===== config.mk =====
export PLATFORM = asap7
export DESIGN_NAME = exec_init_loader
export DESIGN_NICKNAME = d
export VERILOG_FILES = /design/src/rtl/exec_init_loader.sv
export SDC_FILE = /design/constraint.sdc
export NUM_CORES = 1
export LEC_CHECK = 0
export BUFFER_PORTS_ARGS = -buffer_cell BUFx2_ASAP7_75t_R
export CAP_MARGIN = 20
export CORE_MARGIN = 0.75
export CORE_UTILIZATION = 40
export CORNER = BC
export DETAILED_ROUTE_END_ITERATION = 16
export SLEW_MARGIN = 20
export SYNTH_ARGS = -nofsm -noshare
export SYNTH_HDL_FRONTEND = slang
export SYNTH_SLANG_ARGS = --single-unit

===== constraint.sdc =====
# times in ps, capacitances in fF
create_clock -name clk -period 440 [get_ports clk]
set_clock_uncertainty 5 [all_clocks]
set_input_delay 88 -clock clk [delete_from_list [all_inputs] [get_ports clk]]
set_output_delay 88 -clock clk [all_outputs]
set_load 1 [all_outputs]

===== src/rtl/exec_init_loader.sv =====
// exec_init_loader: collects 48-bit initial values for registers A, B and C
// from a byte stream, then shifts them MSB-first onto the execute stage's
// serial init lines while init_regs is high, and finally pulses load_done.
//
// Optional build macro EXEC_INIT_LOADER_CHECKSUM_EN: the 18 data bytes are
// followed by one XOR checksum byte. A mismatch skips the shift phase and
// sets the sticky load_err flag.
//
// state   | meaning
// --------+------------------------------------------------------------
// IDLE    | waiting for the first byte of register A
// COLLECT | accepting the remaining data (and checksum) bytes
// SHIFT   | presenting one bit per cycle on the three serial lines
// DONE    | one-cycle completion, load_done pulses after this state
//
// Serial outputs, init_regs and load_done are registered. As a result the
// first serial bit appears one cycle after the last byte is accepted, and
// load_done follows the last shift bit directly.
module exec_init_loader #(
  parameter  int REG_WIDTH = 48,
  localparam int NUM_BYTES = REG_WIDTH / 8
) (
  input  logic       clk,
  input  logic       rst,
  input  logic [7:0] in_data,
  input  logic       in_valid,
  output logic       in_ready,
  input  logic       abort,
  output logic       init_regs,
  output logic       A_lsb_opcode_0,
  output logic       B_lsb_opcode_1,
  output logic       C_lsb_opcode_2,
  output logic       busy,
  output logic       load_done,
  output logic       load_err
);

  localparam int DATA_BYTES = 3 * NUM_BYTES;
  localparam int CNT_W      = $clog2(DATA_BYTES + 2);
  localparam int SH_W       = $clog2(REG_WIDTH);

  typedef enum logic [1:0] {
    S_IDLE    = 2'd0,
    S_COLLECT = 2'd1,
    S_SHIFT   = 2'd2,
    S_DONE    = 2'd3
  } state_t;

  state_t                 r_state;
  state_t                 w_next_state;
  logic [CNT_W-1:0]       r_byte_cnt;
  logic [SH_W-1:0]        r_shift_cnt;
  logic [REG_WIDTH-1:0]   r_shadow_a;
  logic [REG_WIDTH-1:0]   r_shadow_b;
  logic [REG_WIDTH-1:0]   r_shadow_c;
  logic                   r_init_regs;
  logic                   r_a_bit;
  logic                   r_b_bit;
  logic                   r_c_bit;
  logic                   r_load_done;
  logic                   w_in_ready;
  logic                   w_accept;
  logic                   w_last_byte;
  logic                   w_shifting;

`ifdef EXEC_INIT_LOADER_CHECKSUM_EN
  logic [7:0]             r_csum;
  logic                   r_load_err;
  logic                   w_csum_ok;

  // The checksum byte sits right after the last C byte.
  assign w_last_byte = (r_byte_cnt == CNT_W'(DATA_BYTES));
  assign w_csum_ok   = (in_data == r_csum);
  assign load_err    = r_load_err;
`else
  assign w_last_byte = (r_byte_cnt == CNT_W'(DATA_BYTES - 1));
  assign load_err    = 1'b0;
`endif

  // Abort in SHIFT must drop init_regs on the very next cycle.
  assign w_shifting = (r_state == S_SHIFT) && !abort;

  // Next-state logic and the state-only handshake signals.
  always_comb begin
    w_next_state = r_state;
    w_in_ready   = (r_state == S_IDLE) || (r_state == S_COLLECT);
    w_accept     = in_valid && w_in_ready;
    case (r_state)
      S_IDLE: begin
        if (w_accept) w_next_state = S_COLLECT;
      end
      S_COLLECT: begin
        if (abort) begin
          w_next_state = S_IDLE;
        end else if (w_accept && w_last_byte) begin
`ifdef EXEC_INIT_LOADER_CHECKSUM_EN
          w_next_state = w_csum_ok ? S_SHIFT : S_IDLE;
`else
          w_next_state = S_SHIFT;
`endif
        end
      end
      S_SHIFT: begin
        if (abort) begin
          w_next_state = S_IDLE;
        end else if (r_shift_cnt == SH_W'(REG_WIDTH - 1)) begin
          w_next_state = S_DONE;
        end
      end
      S_DONE: begin
        w_next_state = S_IDLE;
      end
      default: begin
        w_next_state = S_IDLE;
      end
    endcase
  end

  // State register.
  always_ff @(posedge clk) begin
    if (rst) r_state <= S_IDLE;
    else     r_state <= w_next_state;
  end

  // Byte collection into the shadows and shifting them out.
  always_ff @(posedge clk) begin
    if (rst) begin
      r_byte_cnt  <= '0;
      r_shift_cnt <= '0;
      r_shadow_a  <= '0;
      r_shadow_b  <= '0;
      r_shadow_c  <= '0;
`ifdef EXEC_INIT_LOADER_CHECKSUM_EN
      r_csum      <= '0;
      r_load_err  <= 1'b0;
`endif
    end else begin
      case (r_state)
        S_IDLE: begin
          if (w_accept) begin
            r_shadow_a <= {r_shadow_a[REG_WIDTH-9:0], in_data};
            r_byte_cnt <= CNT_W'(1);
`ifdef EXEC_INIT_LOADER_CHECKSUM_EN
            r_csum     <= in_data;
            r_load_err <= 1'b0;
`endif
          end
        end
        S_COLLECT: begin
          if (abort) begin
            r_byte_cnt <= '0;
            r_shadow_a <= '0;
            r_shadow_b <= '0;
            r_shadow_c <= '0;
`ifdef EXEC_INIT_LOADER_CHECKSUM_EN
            r_csum     <= '0;
`endif
          end else if (w_accept) begin
            if (r_byte_cnt < CNT_W'(NUM_BYTES)) begin
              r_shadow_a <= {r_shadow_a[REG_WIDTH-9:0], in_data};
            end else if (r_byte_cnt < CNT_W'(2 * NUM_BYTES)) begin
              r_shadow_b <= {r_shadow_b[REG_WIDTH-9:0], in_data};
            end else if (r_byte_cnt < CNT_W'(DATA_BYTES)) begin
              r_shadow_c <= {r_shadow_c[REG_WIDTH-9:0], in_data};
            end
`ifdef EXEC_INIT_LOADER_CHECKSUM_EN
            r_csum <= r_csum ^ in_data;
`endif
            if (w_last_byte) begin
              r_byte_cnt  <= '0;
              r_shift_cnt <= '0;
`ifdef EXEC_INIT_LOADER_CHECKSUM_EN
              if (!w_csum_ok) begin
                r_load_err <= 1'b1;
                r_shadow_a <= '0;
                r_shadow_b <= '0;
                r_shadow_c <= '0;
              end
`endif
            end else begin
              r_byte_cnt <= r_byte_cnt + CNT_W'(1);
            end
          end
        end
        S_SHIFT: begin
          if (abort) begin
            r_shift_cnt <= '0;
            r_shadow_a  <= '0;
            r_shadow_b  <= '0;
            r_shadow_c  <= '0;
          end else begin
            r_shift_cnt <= r_shift_cnt + SH_W'(1);
            r_shadow_a  <= {r_shadow_a[REG_WIDTH-2:0], 1'b0};
            r_shadow_b  <= {r_shadow_b[REG_WIDTH-2:0], 1'b0};
            r_shadow_c  <= {r_shadow_c[REG_WIDTH-2:0], 1'b0};
          end
        end
        default: begin
        end
      endcase
    end
  end

  // Registered serial lines, init strobe and completion pulse.
  always_ff @(posedge clk) begin
    if (rst) begin
      r_init_regs <= 1'b0;
      r_a_bit     <= 1'b0;
      r_b_bit     <= 1'b0;
      r_c_bit     <= 1'b0;
      r_load_done <= 1'b0;
    end else begin
      r_init_regs <= w_shifting;
      r_a_bit     <= w_shifting & r_shadow_a[REG_WIDTH-1];
      r_b_bit     <= w_shifting & r_shadow_b[REG_WIDTH-1];
      r_c_bit     <= w_shifting & r_shadow_c[REG_WIDTH-1];
      r_load_done <= (r_state == S_DONE);
    end
  end

  assign in_ready       = w_in_ready;
  assign busy           = (r_state != S_IDLE);
  assign init_regs      = r_init_regs;
  assign A_lsb_opcode_0 = r_a_bit;
  assign B_lsb_opcode_1 = r_b_bit;
  assign C_lsb_opcode_2 = r_c_bit;
  assign load_done      = r_load_done;

endmodule


[Word level (Yosys, flattened, before mapping)]
Index checks and enable logic that the tools add are counted.
Storage, ports and cells
  bits in registers: 162
  bits of input ports: 12
  logic and storage cells: 87
Operators by class
  $add $sub $neg: 2
  magnitude comparators: 3
  eq/ne operators: 17
  multiplexer cells: 35
  bitwise logic cells: 3
  reduce and logical (&&, ||, !) cells: 16
Operators by type and width (number)
  2-to-1 mux 48 bit: 16
  one-hot mux 48 bit (2 select lines): 2
  one-hot mux 48 bit (3 select lines): 1
  2-to-1 mux 6 bit: 4
  2-to-1 mux 5 bit: 4
  != test 3 x 2 -> 1 bit (second input constant): 5
  one-hot mux 6 bit (2 select lines): 1
  AND reduction 4 bit: 3
  2-to-1 mux 2 bit: 5
  one-hot mux 5 bit (2 select lines): 1
  != test 3 bit (second input constant): 3
  != test 2 bit (second input constant): 4
  one-hot mux 2 bit (4 select lines): 1
  adder 6 x 1 -> 6 bit (second input constant): 1
  equality test 6 bit (second input constant): 1
  AND reduction 3 bit: 2
  nonzero test 2 bit: 3
  adder 5 x 1 -> 5 bit (second input constant): 1
  equality test 5 bit (second input constant): 1
  less-than comparator 5 x 3 -> 1 bit (second input constant): 1
  less-than comparator 5 x 4 -> 1 bit (second input constant): 1
  less-than comparator 5 bit (second input constant): 1
  AND reduction 5 bit: 1
  equality test 2 bit (second input constant): 2
  other kinds (7): 11

[Logic depth before layout (Yosys ltp)]
Gate-level depths: netlist of run 1.
  word-level depth: 7
  gate-level depth with buffers: 9
  gate-level depth less buffers: 5

[Worst setup path before layout of run 1]
No wires, ideal clock.
  kind: input to register
  start point: input port in_valid
  end point: register r_shadow_b[28]
  setup time: 15.2 ps
  arrival time: 246.2 ps
  required time: 419.8 ps
  path slack: 173.6 ps
  stages: 9
  path buffers: 4
  cells stage by stage: BUFx2 > INVx1 > OR4x1 > AO32x1 > BUFx3 > BUFx12f > BUFx12f > NAND2x1 > OA211x2
On the way
  longest elaborated chain between the ends: 3
RTL lines
  from (decl): line 26  | input logic in_valid,
  logical AND 1 bit: line 87  | w_accept = in_valid && w_in_ready;
  != test 3 bit (no line)
  AND reduction 4 bit (no line)
  to (signal assigned): line 162  | r_shadow_b <= {r_shadow_b[REG_WIDTH-9:0], in_data};
  to (signal assigned): line 194  | r_shadow_b <= {r_shadow_b[REG_WIDTH-2:0], 1'b0};
  to (decl): line 54  | logic [REG_WIDTH-1:0] r_shadow_b;
No other way between the ends.
A chain may end at the register's enable or synchronous reset.

[Final worst setup path of run 1]
  start point: register r_state[1]
  end point: register r_shadow_b[43]
On the way
  longest elaborated chain between the ends: 5
  elaborated cells between the ends (all ways): 11
  those cells by class: eq/ne: 5; mux: 1; reduce/logical: 5
RTL lines
  from (decl): line 49  | state_t r_state;
  from (signal assigned): line 122  | else r_state <= w_next_state;
  equality test 2 x 1 -> 1 bit or logical NOT 2 bit (tied branches): line 86, 138
  logical OR 1 bit: line 86  | w_in_ready = (r_state == S_IDLE) || (r_state == S_COLLECT);
  logical AND 1 bit: line 87
  != test 3 bit (no line)
  AND reduction 4 bit (no line)
Parallel ways exist; a longest one is shown, timed or not.

==> qor.csv, run 1 <==
stage,metric,value,unit
outcome,outcome,finished clean,
placement,hpwl dp,1280,µm
final_layout,share of layout cells above drive strength 1,0.305,
cts,Clock Path Buffers,2,
final_layout,Final #Nets,924,
floorplan,Die X-Extent,19.2,µm
placement,port bufs,18,
floorplan,Core ar.,310,µm²
pwr,Seq pwr share,0.420,
drt,DRC Markers,0,
drt,WL/cell,2.13,µm
synthesis,register bit total from synthesis,162,
worst_setup_path,R2R Path Start,r_state[1]$_SDFFE_PP0P_,
synthesis,post-synthesis sequential area ratio,0.378,
sta,Max Transition Viols Final,0,
pwr,clock share of power,0.428,
sta,final setup fails,0,
cts,Worst-Skew Late Latency,64,ps
final_layout,area delta synth->final,4.66,%
sta,final hold vios,0,
pwr,Logic pwr share,0.153,
sta,Final min period,321,ps
sta,RSZ-0062 raised after global routing,no,
synthesis,top_reg_cell synth,DFFHQNx1,
drt,Vias,8341,
global_route,gr usage total,0.0760,
sta,final cycle utilization of the critical path,0.730,
flow_run,maxcap violations,0,
worst_setup_path,Max Fanout on Critical Path,44,
floorplan,std cell rows,65,
worst_setup_path,type of the worst setup path,flop to flop,
drt,DRT Pass-1 Iters,4,
cts,Sink Count,162,
final_layout,Finished Core Util,0.422,
cts,"Hold-fix buffers, CTS",0,
global_route,total congestion overflow,0,
global_route,pin count of the biggest net entering global routing,101,
global_route,vias in the first global route,7860,
floorplan,chip height,19.2,µm
sta,setup TNS,0,ps
sta,WHS,30.6,ps
drt,vias per cell,7.91,
cts,"Reg clk slew, reported paths",14,ps
cts,Post-CTS Resized,0,
worst_setup_path,R2R cell count,5,
cts,Setup Buffers After CTS,0,
floorplan,I/O Pins,20,
worst_hold_path,Hold Path Class,flop to flop,
worst_hold_path,Hold Path Depth,1,
sta,worst slew pin tran,182,ps
synthesis,cell with the most instances after synthesis,DFFHQNx1,
synthesis,Area contributors post-synth,"DFFHQNx1 (38%), OA211x2 (13%), NAND2x1 (9.1%)",
placement,GPL Wtd Cong,0.517,
cts,CTS tree,done,
worst_setup_path,Worst R2R Setup Slack,119,ps
drt,drt total wl,2240,µm
synthesis,post-synth top area share,0.378,
pwr,sw frac,0.260,
worst_setup_path,Startpoint Class,flop,
cts,H-tree levels,4,
worst_setup_path,r2r endpoint,r_shadow_b[43]$_SDFFE_PP0P_,
synthesis,commonest cells in the netlist,"DFFHQNx1 (162), OA211x2 (135), NAND2x1 (130)",
pwr,Internal,1.17,mW
synthesis,yosys synthesis warning count,1,
pwr,Net Sw Power,409,µW
cts,CTS root buffer,BUFx4,
sta,max frequency,3.11,GHz
synthesis,ys async rst share,0,
worst_hold_path,Hold Crit Endpoint,A_lsb_opcode_0$_SDFF_PP0_,
cts,total CTS buffers,17,
synthesis,Mapped Avg Cell Area,0.130,µm²
synthesis,Yosys top cell by area,DFFHQNx1,
drt,antenna-violating nets left,0,
worst_setup_path,Worst EP required,494,ps
synthesis,Netlist cell types,30,
worst_setup_path,CP Capture Type,flop,
global_route,first-pass GRT wire length,3700,µm
synthesis,cell count after synthesis,961,
final_layout,Diodes inserted,0,
pwr,pwr dens,12100,nW/µm²
pwr,worst vdd ir,4470,µV
worst_hold_path,hold_sp,r_shadow_a[47]$_SDFFE_PP0P_,
sta,Max transition margin,0.432,
worst_setup_path,crit path DAT,375,ps
synthesis,synthesized net count,973,
floorplan,die area,367,µm²
synthesis,"Cell Area, Synth",125,µm²
drt,drt initial violations,289,
floorplan,Initial Utilization,0.403,
pwr,static leakage,81.1,nW
==> layer usage <==
metal | vias up | GRT usage | wire length, µm
M6 | 0 | 0 | 0
M1 | 3314 | - | -
M7 | - | 0 | 0
M3 | 286 | 0.148 | 1100
M4 | 23 | 0.0161 | 117
M2 | 4718 | 0.189 | 1000
M5 | 0 | 0.0159 | 29
==> placed cells by master (no fill, tap or decap), drive strengths merged <==
| cell | count |
|---|---|
| AOI22 | 1 |
| OR3 | 11 |
| AOI211 | 20 |
| OR4 | 8 |
| DFFHQN | 162 |
| AND5 | 2 |
| OAI21 | 3 |
| NOR2 | 23 |
| INV | 75 |
| TIELO | 1 |
| OA22 | 47 |
| AO32 | 1 |
| AND2 | 2 |
| OR2 | 3 |
| AO33 | 1 |
| AND4 | 4 |
| AOI21 | 58 |
| OA21 | 24 |
| CKINVDC | 3 |
| AO21 | 104 |
| AND3 | 47 |
| NAND2 | 130 |
| OA211 | 135 |
| AO221 | 1 |
| BUF | 59 |
==> cell type report <==
cell class / instances / area, µm²
Fill cell: 1495 / 179
Multi-Input combinational cell: 625 / 65.7
Sequential cell: 162 / 47.2
Clock buffer: 26 / 6.42
Tap cell: 130 / 3.79
Inverter: 72 / 3.21
Timing Repair Buffer: 33 / 2.92
Clock inverter: 6 / 1.28
Tie cell: 1 / 0.0437
==> critical path, cell delays in order (launching register included) <==
cell and delay (ps):
DFFHQNx1 61, INVx2 35, BUFx3 38, AND2x2 65, OA211x2 50, OA211x2 23
==> sequential cells by signal, indices dropped and copies added (netlist names) <==
register and count:
r_shadow_a 48, r_shadow_b 48, r_shadow_c 48, r_shift_cnt 6
r_byte_cnt 5, r_state 2, A_lsb_opcode_0 1, B_lsb_opcode_1 1
C_lsb_opcode_2 1, init_regs 1, load_done 1
==> worst max-delay path by stage <==
stage                                        from                          end  slack, ps
after floorplan                          in_valid  r_shadow_b[28]$_SDFFE_PP0P_        174
after global placement    r_state[1]$_SDFFE_PP0P_  r_shadow_b[45]$_SDFFE_PP0P_        127
after detailed placement                    abort  r_shadow_c[42]$_SDFFE_PP0P_        125
after CTS                 r_state[0]$_SDFFE_PP0P_                         busy        122
after global routing      r_state[1]$_SDFFE_PP0P_  r_shadow_b[44]$_SDFFE_PP0P_        114
final                     r_state[1]$_SDFFE_PP0P_  r_shadow_b[43]$_SDFFE_PP0P_        119
==> metrics by stage <==
step	setup slack (ps)	power, mW	area [µm²]	instances
after global routing	114	1.61	131	1055
after floorplan	174	0.909	125	961
after detailed placement	125	0.917	123	1023
after global placement	127	0.918	123	1023
after CTS	122	1.58	131	1055
final	119	1.57	131	1055
==> cell families after synthesis <==
| group | count (synthesis) | synth area share |
|---|---|---|
| buf+inv | 173 | 0.0951 |
| simple gates | 230 | 0.163 |
| compound gates | 395 | 0.363 |
| flops | 162 | 0.378 |
| other cells | 1 | 0.000350 |
==> power by group through the flow <==
stage	combinational [mW]	sequential (mW)	clock (mW)
2_1_floorplan	0.238	0.671	0
3_3_place_gp	0.239	0.679	0
3_5_place_dp	0.239	0.678	0
4_1_cts	0.240	0.661	0.680
5_1_grt	0.253	0.663	0.696
6_report	0.240	0.661	0.673
Note: power is estimated with default switching activity, not from simulation.
==> run 2, diff against run 1 <==
- clock period: 440 -> 260 ps (I/O delays scaled with it)
==> run 2 against run 1 <==
Die area stayed put. Global-route usage hardly changed. First-iteration DRC count is 18% lower. Clock power is 60% higher. Highest routed layer unchanged. Combinational power is 75% higher. Sequential share of layout area is 0.67 points lower. Sequential power is 69% higher. Critical path depth is 2 lower. Power is 66% higher. Wire length is 0.85% higher. Cell count is 2.5% higher.
==> qor.csv, run 2 (same netlist as run 1, synthesis figures left out) <==
stage,metric,value,unit
outcome,outcome,finished clean,
worst_setup_path,crit path DAT,195,ps
sta,setup slack after layout,8.25,ps
placement,DP Worst Slack,20.6,ps
final_layout,register area,47.3,µm²
placement,hpwl dp,1390,µm
worst_setup_path,type of the worst setup path,flop to output pin,
worst_setup_path,Worst R2R Setup Slack,15,ps
sta,worst slew pin tran,106,ps
sta,setup TNS,0,ps
pwr,Net Sw Power,714,µW
pwr,pwr dens,19700,nW/µm²
worst_setup_path,Worst EP required,203,ps
worst_setup_path,CP Capture Type,output pin,
global_route,pin count of the biggest net entering global routing,65,
floorplan,chip height,19.2,µm
floorplan,I/O Pins,20,
cts,"Reg clk slew, reported paths",17,ps
global_route,first-pass GRT wire length,3690,µm
sta,Max transition margin,0.670,
cts,Clock Path Buffers,2,
cts,CTS tree,done,
worst_setup_path,R2R cell count,6,
sta,final setup fails,0,
sta,max frequency,3.97,GHz
cts,Setup Buffers After CTS,0,
worst_setup_path,CP startpoint,r_state[0]$_SDFFE_PP0P_,
worst_setup_path,Max Fanout on Critical Path,42,
pwr,clock share of power,0.412,
drt,antenna-violating nets left,0,
cts,CTS root buffer,BUFx4,
worst_setup_path,r2r endpoint,r_shadow_b[41]$_SDFFE_PP0P_,
drt,DRT Pass-1 Iters,4,
sta,RSZ-0062 raised after global routing,no,
floorplan,Initial Utilization,0.403,
final_layout,share of layout cells above drive strength 1,0.325,
worst_setup_path,Startpoint Class,flop,
sta,Max Transition Viols Final,0,
cts,Sink Count,162,
worst_setup_path,CP endpoint,busy,
pwr,Logic pwr share,0.161,
final_layout,Finished Core Util,0.430,
drt,Vias,8411,
global_route,vias in the first global route,7772,
final_layout,Final #Nets,950,
final_layout,Top Registers,"r_shadow_a (48), r_shadow_b (48), r_shadow_c (48)",
drt,drt total wl,2260,µm
cts,Worst-Skew Late Latency,64,ps
final_layout,area delta synth->final,6.67,%
final_layout,Diodes inserted,0,
sta,Final min period,252,ps
flow_run,maxcap violations,0,
floorplan,std cell rows,65,
pwr,Internal,1.90,mW
worst_setup_path,R2R Path Start,r_byte_cnt[3]$_SDFFE_PP0P_,
floorplan,Core ar.,310,µm²
placement,port bufs,18,
worst_setup_path,"Slowest-stage cell, CP",DFFHQNx2,
global_route,gr usage total,0.0761,
floorplan,Die X-Extent,19.2,µm
drt,drt initial violations,238,
final_layout,"commonest non-fill, non-tap cell in the layout",DFFHQNx1,
cts,H-tree levels,4,
sta,final cycle utilization of the critical path,0.968,
final_layout,Fillers,1489,
pwr,static leakage,84.4,nW
drt,WL/cell,2.09,µm
sta,final hold vios,0,
worst_setup_path,slowest cell delay on critical path,52,ps
final_layout,footprint of the multi-input gates,65.7,µm²
floorplan,die area,367,µm²
worst_setup_path,crit path cell chain,"BUFx5, NAND2x1, BUFx2",
drt,DRC Markers,0,
pwr,sw frac,0.273,
pwr,Seq pwr share,0.427,
cts,total CTS buffers,17,
pwr,worst vdd ir,5720,µV
final_layout,"commonest non-fill, non-tap cells in the layout","DFFHQNx1 (161), OA211x2 (135), NAND2x1 (129)",
worst_hold_path,Hold Path Class,input port to flop,
global_route,total congestion overflow,0,
placement,GPL Wtd Cong,0.525,
drt,vias per cell,7.78,
==> run 2: cell count changes in the layout (fill, tap and decap cells not counted), sizes merged <==
cell	change
BUF	+23
INV	+3
==> run 2: how the worst min path moves through the flow <==
stage / startpoint / endpoint / depth (start not counted)
4_1_cts: rst / r_byte_cnt[1]$_SDFFE_PP0P_ / 2
3_3_place_gp: r_shadow_c[47]$_SDFFE_PP0P_ / C_lsb_opcode_2$_SDFF_PP0_ / 1
3_5_place_dp: r_shadow_c[47]$_SDFFE_PP0P_ / C_lsb_opcode_2$_SDFF_PP0_ / 1
2_1_floorplan: r_shadow_a[47]$_SDFFE_PP0P_ / A_lsb_opcode_0$_SDFF_PP0_ / 1
6_report: rst / r_shift_cnt[5]$_SDFFE_PP0P_ / 2
5_1_grt: in_data[5] / r_shadow_a[5]$_SDFFE_PP0P_ / 4
==> run 2: layout make-up <==
cell class              count  share of cell area
multi-input cells         625               0.494
inverters                  72              0.0241
clock inverters             9              0.0125
tie cells                   1            0.000329
flip-flops and latches    162               0.355
repair buffers             59              0.0440
well taps                 130              0.0285
clock buffers              23              0.0419
==> run 2: repair_timing <==
item | 4_1_cts | 5_1_grt
hold buffers | 0 | 0
endpoints found under the setup margin | 1 | 1
resized for setup | 2 | 2
pin swaps | 0 | 0
==> run 2: power groups by stage <==
stage / Clock, mW / Combinational, mW / Sequential, mW
floorplan: 0 / 0.402 / 1.14
global placement: 0 / 0.419 / 1.15
detailed placement: 0 / 0.421 / 1.15
CTS: 1.09 / 0.422 / 1.12
global route: 1.12 / 0.442 / 1.12
finish: 1.08 / 0.421 / 1.12
==> run 2: per-stage QoR <==
stage | total power, mW | cells | hold WS [ps] | cell area, µm²
2_1_floorplan | 1.54 | 961 | 30.9 | 125
3_3_place_gp | 1.57 | 1050 | 33.8 | 126
3_5_place_dp | 1.57 | 1050 | 33.5 | 126
4_1_cts | 2.63 | 1081 | 4.92 | 133
5_1_grt | 2.68 | 1081 | 5.09 | 133
6_report | 2.62 | 1081 | 7.41 | 133
==> run 2: metal layers <==
| layer | wire, µm | vias to the layer above | part of all wire | track usage |
|---|---|---|---|---|
| M1 | - | 3366 | - | - |
| M2 | 1000 | 4738 | 0.44 | 0.187 |
| M3 | 1100 | 286 | 0.49 | 0.149 |
| M4 | 129 | 21 | 0.057 | 0.0202 |
| M5 | 24 | 0 | 0.011 | 0.0143 |
| M6 | 0 | 0 | 0 | 0 |
| M7 | 0 | - | 0 | 0 |
==> run 2: worst max-delay path: cells and delay by family (launching register included) <==
family                 cells  cell delay, ps
buffers and inverters      2              50
flip-flops                 1              52
AND/OR/NAND/NOR            1              16
